`src/rtl/fv_req_dispatch.sv`:
```
// Feature-vector request dispatcher: maps PE node requests to FV banks, arbitrates
// round-robin per bank and issues one-cycle bank commands, holding each bank until its stream drains.
module fv_req_dispatch #(
  parameter int NUM_PE      = 4,
  parameter int NUM_BANK    = 2,
  parameter int NODE_W      = 8,
  parameter int BANK_ADDR_W = 10,
  parameter int MAX_FV_NUM  = 16
) (
  input  logic                                  clk,
  input  logic                                  reset,
  input  logic [$clog2(MAX_FV_NUM):0]           num_fv,
  input  logic [NUM_PE-1:0]                     pe_req_valid,
  input  logic [NUM_PE*NODE_W-1:0]              pe_req_node,
  output logic [NUM_PE-1:0]                     pe_req_ready,
  input  logic [NUM_BANK-1:0]                   bank_load_active,
  input  logic [NUM_BANK-1:0]                   bank_busy,
  output logic [NUM_BANK-1:0]                   cntl_valid,
  output logic [NUM_BANK*BANK_ADDR_W-1:0]       cntl_addr,
  output logic [NUM_BANK*$clog2(NUM_PE)-1:0]    cntl_pe_tag,
  output logic                                  idle
);

  localparam int FV_W       = $clog2(MAX_FV_NUM) + 1;
  localparam int PE_W       = $clog2(NUM_PE);
  localparam int BANK_W     = (NUM_BANK > 1) ? $clog2(NUM_BANK) : 1;
  localparam int BANK_SHIFT = $clog2(NUM_BANK);
  localparam int PROD_W     = NODE_W + FV_W;

  typedef enum logic {
    ST_IDLE = 1'b0,
    ST_HOLD = 1'b1
  } bank_state_e;

  bank_state_e         state      [NUM_BANK];
  bank_state_e         state_nxt  [NUM_BANK];
  logic [FV_W-1:0]     hold_cnt     [NUM_BANK];
  logic [FV_W-1:0]     hold_cnt_nxt [NUM_BANK];
  logic [PE_W-1:0]     rr_ptr     [NUM_BANK];

  logic [NODE_W-1:0]   node       [NUM_PE];
  logic [BANK_W-1:0]   node_bank  [NUM_PE];
  logic [NODE_W-1:0]   node_row   [NUM_PE];

  logic [FV_W-1:0]     words;
  logic [FV_W-1:0]     hold_len;

  logic [NUM_BANK-1:0]    bank_idle;
  logic [NUM_BANK-1:0]    eligible;
  logic [NUM_BANK-1:0]    grant_any;
  logic [PE_W-1:0]        grant_idx  [NUM_BANK];
  logic [BANK_ADDR_W-1:0] grant_addr [NUM_BANK];

  // Node ID split: low bits pick the bank, the rest is the row inside that bank.
  always_comb begin
    for (int i = 0; i < NUM_PE; i++) begin
      node[i]      = pe_req_node[i*NODE_W +: NODE_W];
      node_bank[i] = (NUM_BANK > 1) ? node[i][BANK_W-1:0] : '0;
      node_row[i]  = node[i] >> BANK_SHIFT;
    end
  end

  // Two 8-bit elements per SRAM word; the stream occupies the bank for hold_len cycles.
  always_comb begin
    words = FV_W'(({1'b0, num_fv} + (FV_W+1)'(1)) >> 1);
    if (words == '0) words = FV_W'(1);
    hold_len = (num_fv < FV_W'(3)) ? FV_W'(1)
                                   : FV_W'({1'b0, num_fv[FV_W-1:1]} + FV_W'(1));
  end

  // Per-bank round-robin: first requester strictly after the pointer, with wrap.
  always_comb begin
    logic [PE_W-1:0]   idx;
    logic [PROD_W-1:0] prod;
    // NOTE: every signal assigned here gets a default first, so no path leaves it
    // unassigned and no latch is inferred.
    idx          = '0;
    prod         = '0;
    grant_any    = '0;
    pe_req_ready = '0;
    for (int b = 0; b < NUM_BANK; b++) begin
      grant_idx[b]  = '0;
      grant_addr[b] = '0;
      if (eligible[b]) begin
        for (int k = 1; k <= NUM_PE; k++) begin
          idx = PE_W'((int'(rr_ptr[b]) + k) % NUM_PE);
          if (!grant_any[b] && pe_req_valid[idx] && node_bank[idx] == BANK_W'(b)) begin
            grant_any[b] = 1'b1;
            grant_idx[b] = idx;
          end
        end
      end
      prod          = PROD_W'(node_row[grant_idx[b]]) * PROD_W'(words);
      grant_addr[b] = BANK_ADDR_W'(prod);
      if (grant_any[b]) pe_req_ready[grant_idx[b]] = 1'b1;
    end
  end

  // State register, hold counters, RR pointers and the registered command outputs.
  always_ff @(posedge clk) begin
    // NOTE: sequential state uses non-blocking assignments so every register samples
    // the pre-edge values regardless of statement order.
    if (reset) begin
      for (int b = 0; b < NUM_BANK; b++) begin
        state[b]    <= ST_IDLE;
        hold_cnt[b] <= '0;
        rr_ptr[b]   <= PE_W'(NUM_PE - 1);
      end
      cntl_valid  <= '0;
      cntl_addr   <= '0;
      cntl_pe_tag <= '0;
    end else begin
      for (int b = 0; b < NUM_BANK; b++) begin
        state[b]      <= state_nxt[b];
        hold_cnt[b]   <= hold_cnt_nxt[b];
        cntl_valid[b] <= grant_any[b];
        if (grant_any[b]) begin
          rr_ptr[b]                                  <= grant_idx[b];
          cntl_addr[b*BANK_ADDR_W +: BANK_ADDR_W]    <= grant_addr[b];
          cntl_pe_tag[b*PE_W +: PE_W]                <= grant_idx[b];
        end
      end
    end
  end

  // Next state: the hold length is captured at grant, so later num_fv changes do not matter.
  always_comb begin
    for (int b = 0; b < NUM_BANK; b++) begin
      state_nxt[b]    = state[b];
      hold_cnt_nxt[b] = hold_cnt[b];
      unique case (state[b])
        ST_IDLE: begin
          if (grant_any[b]) begin
            state_nxt[b]    = ST_HOLD;
            hold_cnt_nxt[b] = hold_len;
          end
        end
        ST_HOLD: begin
          if (hold_cnt[b] <= FV_W'(1)) begin
            state_nxt[b]    = ST_IDLE;
            hold_cnt_nxt[b] = '0;
          end else begin
            hold_cnt_nxt[b] = hold_cnt[b] - FV_W'(1);
          end
        end
        default: begin
          state_nxt[b]    = ST_IDLE;
          hold_cnt_nxt[b] = '0;
        end
      endcase
    end
  end

  // State-decoded outputs; reset suppresses grants so nothing transfers while it is high.
  always_comb begin
    for (int b = 0; b < NUM_BANK; b++) begin
      bank_idle[b] = (state[b] == ST_IDLE);
    end
    eligible = bank_idle & ~bank_load_active & ~bank_busy & {NUM_BANK{~reset}};
    idle     = (&bank_idle) & ~(|pe_req_valid);
  end

endmodule

```
`config.mk`:
```
export PLATFORM = ihp-sg13g2
export DESIGN_NAME = fv_req_dispatch
export DESIGN_NICKNAME = d
export VERILOG_FILES = /design/src/rtl/fv_req_dispatch.sv
export SDC_FILE = /design/constraint.sdc
export NUM_CORES = 1
export LEC_CHECK = 0
export BUFFER_PORTS_ARGS = -buffer_cell sg13g2_buf_2
export CAP_MARGIN = 20
export CORE_MARGIN = 20
export CORE_UTILIZATION = 62
export DETAILED_ROUTE_END_ITERATION = 16
export GPL_ROUTABILITY_DRIVEN = 0
export PLACE_DENSITY = 0.93
export SLEW_MARGIN = 25
export SYNTH_ARGS = -nofsm -noshare
export SYNTH_HDL_FRONTEND = slang
export SYNTH_SLANG_ARGS = --single-unit
```
`constraint.sdc`:
```
create_clock -name clk -period 3.3 [get_ports clk]
set_input_delay 0.495 -clock clk [delete_from_list [all_inputs] [get_ports clk]]
set_output_delay 0.495 -clock clk [all_outputs]
set_load 0.01 [all_outputs]
```
==> reports/qor.yml, run 1 <==
fin_skew_ns: 0.00869
htree_levels: 3
layout_commonest_cell: "o21ai_1"
synth_ff_type: "dfrbpq_1"
hpwl_mm: 19.9
fin_crit_sh_pct: 96.4
critPathTopFamily: "compound AO/OA/AOI/OAI gates"
synthDistinctLibCells: 43
period_needed_ns: 3.18
layout-drive-gt1-share_pct: 11.8
rows: 34
slowest_stage: "a221oi_1"
die_y_um: 172
clockRootBuffer: "buf_4"
utilization_pct: 67.6
cpPeakStageDelay_ns: 0.32
grt_overflow: 0
drv_slew: 0
core_area_sq_um: 16800
max_cap_violations: 0
crit_required_ns: 3.41
hold_path_class: "flop to flop"
drv_fanout: 0
fillers: 905
end_kind: "flop"
crit_chain: "buf_2, buf_1, nand3b_1, nand3_1, and2_2, a221oi_1, buf_1, o21ai_1, a21o_1, a221oi_1, xnor2_1, xnor2_1, xnor2_1, xnor2_1, a221oi_1, o21ai_1, or4_1, nand3_1"
drcViolationCount: 0
tightest_slew_ns: 0.533
drtPass1Iterations: 5
ys_seq_area_share_pct: 19.2
timing.slew.headroom_pct: 78.7
synth_cells: 882
die_w_um: 172
grt_pass1_wl_mm: 38.4
n_tap_cell: 0
syn_to_final_growth_pct: 5.95
port_buffers: 77
synth_top_cell_by_area: "dfrbpq_1"
vias: 6769
cts-hold-fix-buffers: 0
gr-usage-all-layers_pct: 11.2
grt_pass1_vias: 6231
dp_cells: 976
final_cell_mix: "104 x o21ai_1, 79 x buf_2, 74 x nor2_1, 65 x nand2_1, 64 x buf_1"
wire_per_inst_um: 24.6
syn_area_sq_um: 10700
setup_viol: 0
power.leakage_nw: 389
antenna_found_initial: 0
pin_count: 78
worstPathMaxFanout: 5
wirelength_mm: 24.6
timing.fmax_ghz: 0.314
ant_nets: 0
clockBufferDepth: 2
antenna_cells: 0
synth.avg_cell_area_sq_um: 12.2
cts_tree: "built"
cts_num_sinks: 42
path_buf_inv: 3
initial_core_util_pct: 63.8
status: "finished clean"
vias_per_cell: 6.77
clk_pin_slew_ns: 0.04
clock_latency_ns: 0.23
yosysTopAreaCellShare_pct: 19.2
cp-start-kind: "input port"
grt_max_degree: 9
ir_drop_mv: 2.86
fin_cells: 1000
drtIter0Drc: 576
die_area_sq_um: 29500
pre_cts_slack_ns: -0.0245
worstPathArrival_ns: 3.29
yosys_register_bits: 42
hold_violations: 0
setup_ws_ns: 0.118
ys_warn_count: 1
crit_type: "input port to flop"
synthTopCellsByArea: "dfrbpq_1 19%, o21ai_1 8.8%, xnor2_1 6.1%, nor2_1 5.1%, a221oi_1 5.0%"
cp_common_cell: "xnor2_1"
power.density_nw_per_um2: 147
layout.nets: 1043
cts_made_buffers: 9
per-layer routing:
layer   wire (um)  GRT usage [%]  vias to the layer above
Metal1          -              -                     3332
Metal2      12100           29.0                     3045
Metal3      10300           16.5                      390
Metal4       2260          0.611                        2
Metal5         29         0.0610                        -
path summary, 6_finish.rpt:
kind / startpoint / end / slack, ns / depth (start not counted)
max: pe_req_node[24] / cntl_addr[9] / 0.12 / 18
min: cntl_addr[17] / cntl_addr[17] / 0.30 / 2
max reg2reg: rr_ptr[0][3] / cntl_addr[18] / 0.25 / 16
min reg2reg: cntl_addr[17] / cntl_addr[17] / 0.30 / 2
registers in the layout (all words and copies together) (netlist names):
name / count
cntl_addr: 20
hold_cnt: 10
cntl_pe_tag: 4
rr_ptr: 4
cntl_valid: 2
state: 2
metrics by stage:
step	hold slack (ns)	power [mW]	setup TNS (ns)	cell area, sq um
after global routing	0.319	1.78	-0.0877	11400
after floorplan	0.283	1.31	0	11000
after CTS	0.302	1.67	0	11300
after global placement	0.284	1.40	0	11100
after detailed placement	0.288	1.42	-0.0363	11100
final	0.300	1.68	0	11400
final cells by class:
class	instances	area [sq um]	share of cell area [%]
clock buffer	9	131	1.15
clock inverter	6	32.7	0.287
inverter	26	143	1.26
multi-input combinational	732	7530	66.2
sequential	42	2060	18.1
tie	42	305	2.68
timing repair buffer	143	1180	10.4
cell usage after synthesis (3+ instances only):
cell / count
xor2_1: 17
nor3_1: 37
and3_1: 18
nor2b_1: 21
and2_1: 22
a21o_1: 24
dfrbpq_1: 42
nor2_1: 75
nand3b_1: 20
o21ai_1: 104
buf_16: 4
xnor2_1: 45
a21oi_1: 56
a221oi_1: 37
a21oi_2: 3
a22oi_1: 23
or2_2: 3
or3_1: 9
mux2_1: 10
nor2b_2: 3
nor2_2: 3
nand2b_2: 3
nor3_2: 5
buf_4: 11
or2_1: 16
buf_1: 39
or4_1: 6
nor4_1: 10
nand4_1: 6
nand3_1: 57
nand2b_1: 27
buf_8: 10
nand2_1: 65
buf_2: 16
inv_1: 25
worst reg2reg max path: stages (launching register included):
cell and delay [ns]:
dfrbpq_1 0.27, buf_1 0.15, nand3_1 0.11, nand3_1 0.08
and4_1 0.27, nor3_2 0.12, buf_1 0.12, a221oi_1 0.46
nor2_2 0.19, xnor2_1 0.17, xnor2_1 0.16, xor2_1 0.26
nand2_1 0.09, a221oi_1 0.18, nor3_2 0.09, xnor2_1 0.11
o21ai_1 0.08
report_power, final:
group	internal [mW]	switching, mW
registers	0.730	0.0145
clock network	0.106	0.132
logic	0.280	0.415
total	1.12	0.562
repair_timing:
item | CTS | global route
resized for setup | 0 | 3
endpoints found under the setup margin | 0 | 4
setup buffers | 0 | 9
logic make-up after synthesis:
kind of cell / after synthesis / synth area share (%)
simple gates: 413 / 35.8
compound gates: 247 / 24.1
buf+inv: 107 / 10.8
xor+xnor: 62 / 8.38
flops: 42 / 19.2
mux: 10 / 1.69
other cells: 1 / 0.0676
Note: power is estimated with default switching activity, not from simulation.
==> run 2: changes to the inputs <==
--- a/config.mk
+++ b/config.mk
@@ -5,13 +5,15 @@
 export SDC_FILE = /design/constraint.sdc
 export NUM_CORES = 1
 export LEC_CHECK = 0
+export ABC_AREA = 1
 export BUFFER_PORTS_ARGS = -buffer_cell sg13g2_buf_2
 export CAP_MARGIN = 20
 export CORE_MARGIN = 20
-export CORE_UTILIZATION = 62
+export CORE_UTILIZATION = 60
 export DETAILED_ROUTE_END_ITERATION = 16
 export GPL_ROUTABILITY_DRIVEN = 0
-export PLACE_DENSITY = 0.93
+export PLACE_DENSITY = 0.92
+export RECOVER_POWER = 25
 export SLEW_MARGIN = 25
 export SYNTH_ARGS = -nofsm -noshare
 export SYNTH_HDL_FRONTEND = slang
==> run 2 against run 1 <==
  * Critical path depth is 8 higher
  * Die area is 13% lower
  * Sequential share of layout area is 2.1 points higher
  * First-iteration DRC count is 50% lower
  * Routed wire length is 22% lower
  * Register-to-register slack worse by 0.13 ns
  * Utilization is 5.2 points higher
  * Area after synthesis is 19% lower
  * Synthesized cell count is 9.3% lower
  * Design area is 10% lower
  * Worst hold slack worse by 0.0079 ns
==> reports/qor.yml, run 2 <==
status: "finished clean"
wire_per_inst_um: 19.5  # -21%
cts-hold-fix-buffers: 0  # unchanged
fin_crit_sh_pct: 96.4  # about the same
core_area_sq_um: 14000  # -17%
synthTopCellsByArea: "dfrbpq_1 24%, nand2_1 15%, nor2_1 8.1%, nand3_1 7.1%, inv_1 6.6%"
dpl-instance-area_sq_um: 9670  # -13%
total_power_mw: 1.81  # +7.6%
synth_top_cell_by_area: "dfrbpq_1"
layout-drive-gt1-share_pct: 15.2  # +3.4 points
die_area_sq_um: 25600  # -13%
hpwl_mm: 15.5  # -22%
synth.avg_cell_area_sq_um: 10.8  # -11%
drtIter0Drc: 290  # -50%
cts_tree: "built"
wirelength_mm: 19.2  # -22%
yosys_register_bits: 42  # unchanged
ys_seq_area_share_pct: 23.8  # +4.6 points
rows: 31  # -8.8%
max_cap_violations: 0  # unchanged
path_buf_inv: 7  # +4
layout.nets: 1028  # -1.4%
synth_ff_type: "dfrbpq_1"
drv_fanout: 0  # unchanged
yosysTopAreaCellShare_pct: 23.8  # +4.6 points
ir_drop_mv: 7.86  # +170%
power.density_nw_per_um2: 177  # +20%
clkPwrFrac_pct: 12.7  # -1.5 points
crit_required_ns: 3.40  # about the same
antenna_cells: 0  # unchanged
clockRootBuffer: "buf_4"
cp_common_cell: "buf_1"
yosys-top-cells-count: "174 x nand2_1, 105 x inv_1, 97 x nor2_1, 68 x nand3_1, 47 x o21ai_1"
die_w_um: 160  # -6.7%
syn_area_sq_um: 8650  # -19%
drcViolationCount: 0  # unchanged
synthDistinctLibCells: 34  # -21%
yosysMostFrequentCell: "nand2_1"
worstPathMaxFanout: 7  # +2
grt_max_degree: 9  # unchanged
clk_pin_slew_ns: 0.05  # about the same
htree_levels: 3  # unchanged
hold_path_class: "flop to flop"
initial_core_util_pct: 61.7  # -2.0 points
setup_viol: 0  # unchanged
synth_cells: 800  # -9.3%
netSwitchingPower_mw: 0.624  # +11%
wl_metal3_mm: 8.35  # -19%
n_tap_cell: 0  # unchanged
wl_metal2_mm: 9.84  # -18%
power.leakage_nw: 285  # -27%
tightest_slew_ns: 0.320  # -0.213 ns
metal4_wirelength_um: 949  # -58%
rrSetupSlack_ns: 0.12  # -0.13 ns
largest_reg_flops: 20  # unchanged
fin_area_sq_um: 10200  # -10%
p_sw_share_pct: 34.5  # +1.0 points
clockBufferDepth: 2  # unchanged
power_frac_comb_pct: 44.9  # +3.5 points
syn_to_final_growth_pct: 17.8
power_frac_seq_pct: 42.5  # -1.9 points
timing.slew.headroom_pct: 87.2  # +8.5 points
timing.fmax_ghz: 0.314  # about the same
end_kind: "flop"
antenna_found_initial: 0  # unchanged
crit_type: "flop to flop"
layout_commonest_cell: "nand2_1"
drv_slew: 0  # unchanged
slowest_stage: "dfrbpq_2"
final_cell_mix: "163 x nand2_1, 110 x inv_1, 93 x nor2_1, 81 x buf_1, 68 x nand3_1"
fillers: 729  # -19%
fin_skew_ns: 0.00472  # -0.00397 ns
gr-usage-all-layers_pct: 9.54  # -1.6 points
cts_made_buffers: 9  # unchanged
grt_pass1_vias: 5032  # -19%
p_int_mw: 1.18  # +6.0%
die_y_um: 160  # -6.7%
vias: 5403  # -20%
period_needed_ns: 3.18  # -0.000360 ns
cp-start-kind: "flop"
vias_per_cell: 5.49  # -19%
drtPass1Iterations: 5  # unchanged
holdWs_ns: 0.292  # -0.00791 ns
ant_nets: 0  # unchanged
top_register: "cntl_addr"
pin_count: 78  # unchanged
worstPathArrival_ns: 3.28  # about the same
cts_num_sinks: 42  # unchanged
cpPeakStageDelay_ns: 0.24  # -0.08 ns
hold_violations: 0  # unchanged
critPathTopFamily: "XOR/XNOR gates"
top_regs: "cntl_addr: 20 flops, hold_cnt: 10 flops"
utilization_pct: 72.8  # +5.2 points
clock_latency_ns: 0.23  # about the same
port_buffers: 77  # unchanged
grt_pass1_wl_mm: 29.2  # -24%
grt_overflow: 0  # unchanged
ys_warn_count: 1  # unchanged
[run 2: worst min-delay path, delay by kind of cell, from the launching register on]
family             cells  cell delay, ns
DFF                    1            0.18
and+or+nand+nor        1            0.04
AOI/OAI and AO/OA      1            0.04
[run 2: worst paths after layout]
path	start	to	cells past startpoint
max reg2reg	rr_ptr[0][0]	cntl_addr[6]	26
min	cntl_addr[13]	cntl_addr[13]	2
max	rr_ptr[0][0]	cntl_addr[6]	26
min reg2reg	cntl_addr[13]	cntl_addr[13]	2
[run 2: kinds of logic after synthesis]
family,count (synthesis),synth area share (%)
XOR/XNOR,52,8.73
AND/OR/NAND/NOR,454,43.5
buffers and inverters,127,9.51
flip-flops,42,23.8
other,1,0.0839
AO/OA/AOI/OAI,124,14.4
[run 2: per-layer routing]
layer	share of wire [%]	track usage, %	vias up
Metal1	-	-	2898
Metal2	51	23.5	2345
Metal3	44	15.4	157
Metal4	5.0	0.124	3
Metal5	0.17	0	-
[run 2: power by group through the flow]
stage	sequential, mW	clock (mW)	combinational, mW
after detailed placement	0.777	0	0.724
after global placement	0.776	0	0.703
after global routing	0.771	0.260	0.894
after floorplan	0.778	0	0.561
final	0.767	0.229	0.810
after CTS	0.768	0.235	0.729
[run 2: layout make-up]
cell class                 count  area [sq um]  share of cell area (%)
clock inverter                 6          32.7                   0.321
inverter                     111           628                    6.16
sequential                    42          2060                    20.2
timing repair buffer         145          1210                    11.9
tie                           42           305                    2.99
multi-input combinational    630          5820                    57.2
clock buffer                   9           131                    1.28
[run 2: metrics by stage]
step / TNS, ns / setup slack, ns / std cells
2_1_floorplan: 0 / 0.389 / 841
6_report: 0 / 0.118 / 985
3_5_place_dp: -0.120 / -0.0829 / 931
4_1_cts: 0 / 0.120 / 946
5_1_grt: -0.300 / -0.135 / 985
3_3_place_gp: 0 / 0.0356 / 931
[run 2: what timing repair did]
action                                  4_1_cts  5_1_grt
setup buffers                                 0       39
endpoints found under the setup margin        0        7
gates resized for setup                       0       21
==> run 3: changes to the inputs <==
--- a/config.mk
+++ b/config.mk
@@ -5,14 +5,15 @@
 export SDC_FILE = /design/constraint.sdc
 export NUM_CORES = 1
 export LEC_CHECK = 0
-export ABC_AREA = 1
+export ABC_AREA = 0
 export BUFFER_PORTS_ARGS = -buffer_cell sg13g2_buf_2
 export CAP_MARGIN = 20
+export CORE_ASPECT_RATIO = 2
 export CORE_MARGIN = 20
-export CORE_UTILIZATION = 60
+export CORE_UTILIZATION = 62
 export DETAILED_ROUTE_END_ITERATION = 16
 export GPL_ROUTABILITY_DRIVEN = 0
-export PLACE_DENSITY = 0.92
+export PLACE_DENSITY = 0.93
 export RECOVER_POWER = 25
 export SLEW_MARGIN = 25
 export SYNTH_ARGS = -nofsm -noshare
==> run 3 against run 2 <==
  * Clock skew up 0.0011 ns
  * Setup slack better by 0.027 ns
  * Register-to-register slack better by 0.25 ns
  * Non-clock buffer count up 3
  * Global-route usage up 2.4 points
  * Via count up 31%
  * Count of clock-buffer cells in the layout unchanged
  * Die area up 17%
  * Critical endpoint is now cntl_addr[9]
  * Highest routed layer unchanged
==> reports/qor.yml, run 3 (same netlist as run 1, synthesis figures left out) <==
status: "finished clean"
drv_slew: 0  # unchanged
cts_num_sinks: 42  # unchanged
die_area_sq_um: 30100  # +17%
fin_skew_ns: 0.00579  # +0.00108 ns
power.density_nw_per_um2: 158  # -11%
metal4_wirelength_mm: 4.15  # +340%
htree_levels: 3  # unchanged
clock_latency_ns: 0.18  # -0.05 ns
grt_max_degree: 9  # unchanged
largest_reg_flops: 20  # unchanged
grt_pass1_vias: 6234  # +24%
dp_cells: 983  # +5.6%
crit_type: "input port to flop"
top_regs: "cntl_addr: 20 flops, hold_cnt: 10 flops"
cts-hold-fix-buffers: 0  # unchanged
hold_path_class: "flop to flop"
tightest_slew_ns: 0.426  # +0.106 ns
top_register: "cntl_addr"
gr-usage-all-layers_pct: 12.0  # +2.4 points
core_area_sq_um: 16800  # +20%
clockRootBuffer: "buf_8"
drtIter0Drc: 771  # +170%
hpwl_mm: 22.3  # +44%
initial_core_util_pct: 63.9  # +2.1 points
utilization_pct: 68.1  # -4.6 points
critPathTopFamily: "simple AND/OR/NAND/NOR gates"
wire_per_inst_um: 26.3  # +35%
layout-drive-gt1-share_pct: 10.0  # -5.2 points
r2r-start: "rr_ptr[0][3]"
cts_tree: "built"
antenna_found_initial: 0  # unchanged
worstPathArrival_ns: 3.21  # -0.07 ns
layout.nets: 1048  # +1.9%
crit_required_ns: 3.36  # -0.04 ns
hold_depth: 2  # unchanged
clk_pin_slew_ns: 0.03  # -0.02 ns
pin_count: 78  # unchanged
port_buffers: 77  # unchanged
max_cap_violations: 0  # unchanged
wl_metal2_mm: 13.5  # +37%
worstPathMaxFanout: 8  # +1
fin_crit_sh_pct: 95.6  # -0.81 points
postCtsSetupBuffers: 0  # unchanged
timing.slew.headroom_pct: 83.0  # -4.2 points
hold_violations: 0  # unchanged
rsz0062_at_grt: "yes"
clockBufferDepth: 2  # unchanged
path_buf_inv: 2  # -5
end_kind: "flop"
drtPass1Iterations: 4  # -1
crit_chain: "buf_2, buf_1, nor2b_1, a22oi_1, or2_1, and3_1, o21ai_1, a21oi_1, nor3_1, xor2_1, xnor2_1, xnor2_1, xnor2_1, a221oi_1, o21ai_1, or4_1, nand3_1"
antenna_cells: 0  # unchanged
grt_overflow: 0  # unchanged
wl_metal3_mm: 8.74  # +4.7%
power.leakage_nw: 381  # +34%
wirelength_mm: 26.5  # +38%
cpPeakStageDelay_ns: 0.28  # +0.04 ns
drcViolationCount: 0  # unchanged
ant_nets: 0  # unchanged
cts-resized-gates: 0  # unchanged
n_tap_cell: 0  # unchanged
vias_per_cell: 7.04  # +28%
final_cell_mix: "104 x o21ai_1, 83 x buf_1, 75 x nor2_1, 65 x nand2_1, 65 x buf_2"
min-delay-start: "cntl_addr[7]"
layout_commonest_cell: "o21ai_1"
cp-start-kind: "input port"
cp_common_cell: "xnor2_1"
drv_fanout: 0  # unchanged
slowest_stage: "a221oi_1"
rows: 48  # +55%
vias: 7075  # +31%
reg2reg_depth: 16  # -38%
period_needed_ns: 3.16  # -0.0266 ns
crit_cells: 17  # -35%
setup_viol: 0  # unchanged
syn_to_final_growth_pct: 6.66
timing.fmax_ghz: 0.317  # +0.84%
grt_pass1_wl_mm: 40.6  # +39%
cts_made_buffers: 9  # unchanged
critPathLaunch: "pe_req_valid[3]"
ir_drop_mv: 1.69  # -79%
die_w_um: 133  # -17%
holdWs_ns: 0.300  # +0.00719 ns
die_y_um: 226  # +41%
fin_cells: 1005  # +2.0%
run 3: cell types whose count changed in the layout (fill, tap and decap cells not counted), moves of 16 or more:
cell and delta:
a221oi_1 +35, and3_1 +17, o21ai_1 +57, inv_1 -79, nand2_2 -42, a21oi_1 +18, nor3_1 +27, nand2_1 -98
or2_1 +16, nor2_1 -18
run 3: metal layers:
layer	part of all wire [%]	vias up	track usage, %
Metal4	16	20	3.11
Metal5	0.23	-	0
Metal1	-	3353	-
Metal3	33	544	13.1
Metal2	51	3158	34.8
run 3: report_power, final:
group          switching [mW]  internal [mW]
logic                   0.434          0.276
registers              0.0147          0.733
clock network           0.145          0.206
run 3: area by class of cell:
type / count / area (sq um)
repair buffers: 148 / 1190
fillers: 935 / 5350
flip-flops and latches: 42 / 2060
tie cells: 42 / 305
clock buffers: 9 / 212
clock inverters: 6 / 32.7
multi-input cells: 732 / 7510
inverters: 26 / 143
run 3: per-stage QoR:
step / setup TNS [ns] / power, mW / setup WS, ns / area [sq um]
5_1_grt: -0.0133 / 1.90 / -0.0133 / 11500
3_5_place_dp: -0.000705 / 1.44 / -0.000705 / 11200
3_3_place_gp: 0 / 1.43 / 0.0510 / 11200
2_1_floorplan: 0 / 1.31 / 0.323 / 11000
6_report: 0 / 1.81 / 0.144 / 11500
4_1_cts: 0 / 1.80 / 0.179 / 11400
run 3: path summary, 6_finish.rpt:
kind	endpoint	slack (ns)
worst max-delay path	cntl_addr[9]	0.14
worst min-delay path	cntl_addr[7]	0.30
worst max register to register	cntl_addr[18]	0.37
worst min register to register	cntl_addr[7]	0.30
run 3: worst reg2reg max path: stages (launching register included):
cell and delay (ns):
dfrbpq_1 0.20, buf_1 0.18, nor2_1 0.10, a21o_1 0.21
nor2_2 0.15, nor3_2 0.11, a221oi_1 0.36, or2_1 0.21
xor2_1 0.14, xnor2_1 0.17, and3_1 0.17, o21ai_1 0.10
a21o_1 0.17, a221oi_1 0.21, nor3_2 0.12, xnor2_1 0.11
o21ai_1 0.10
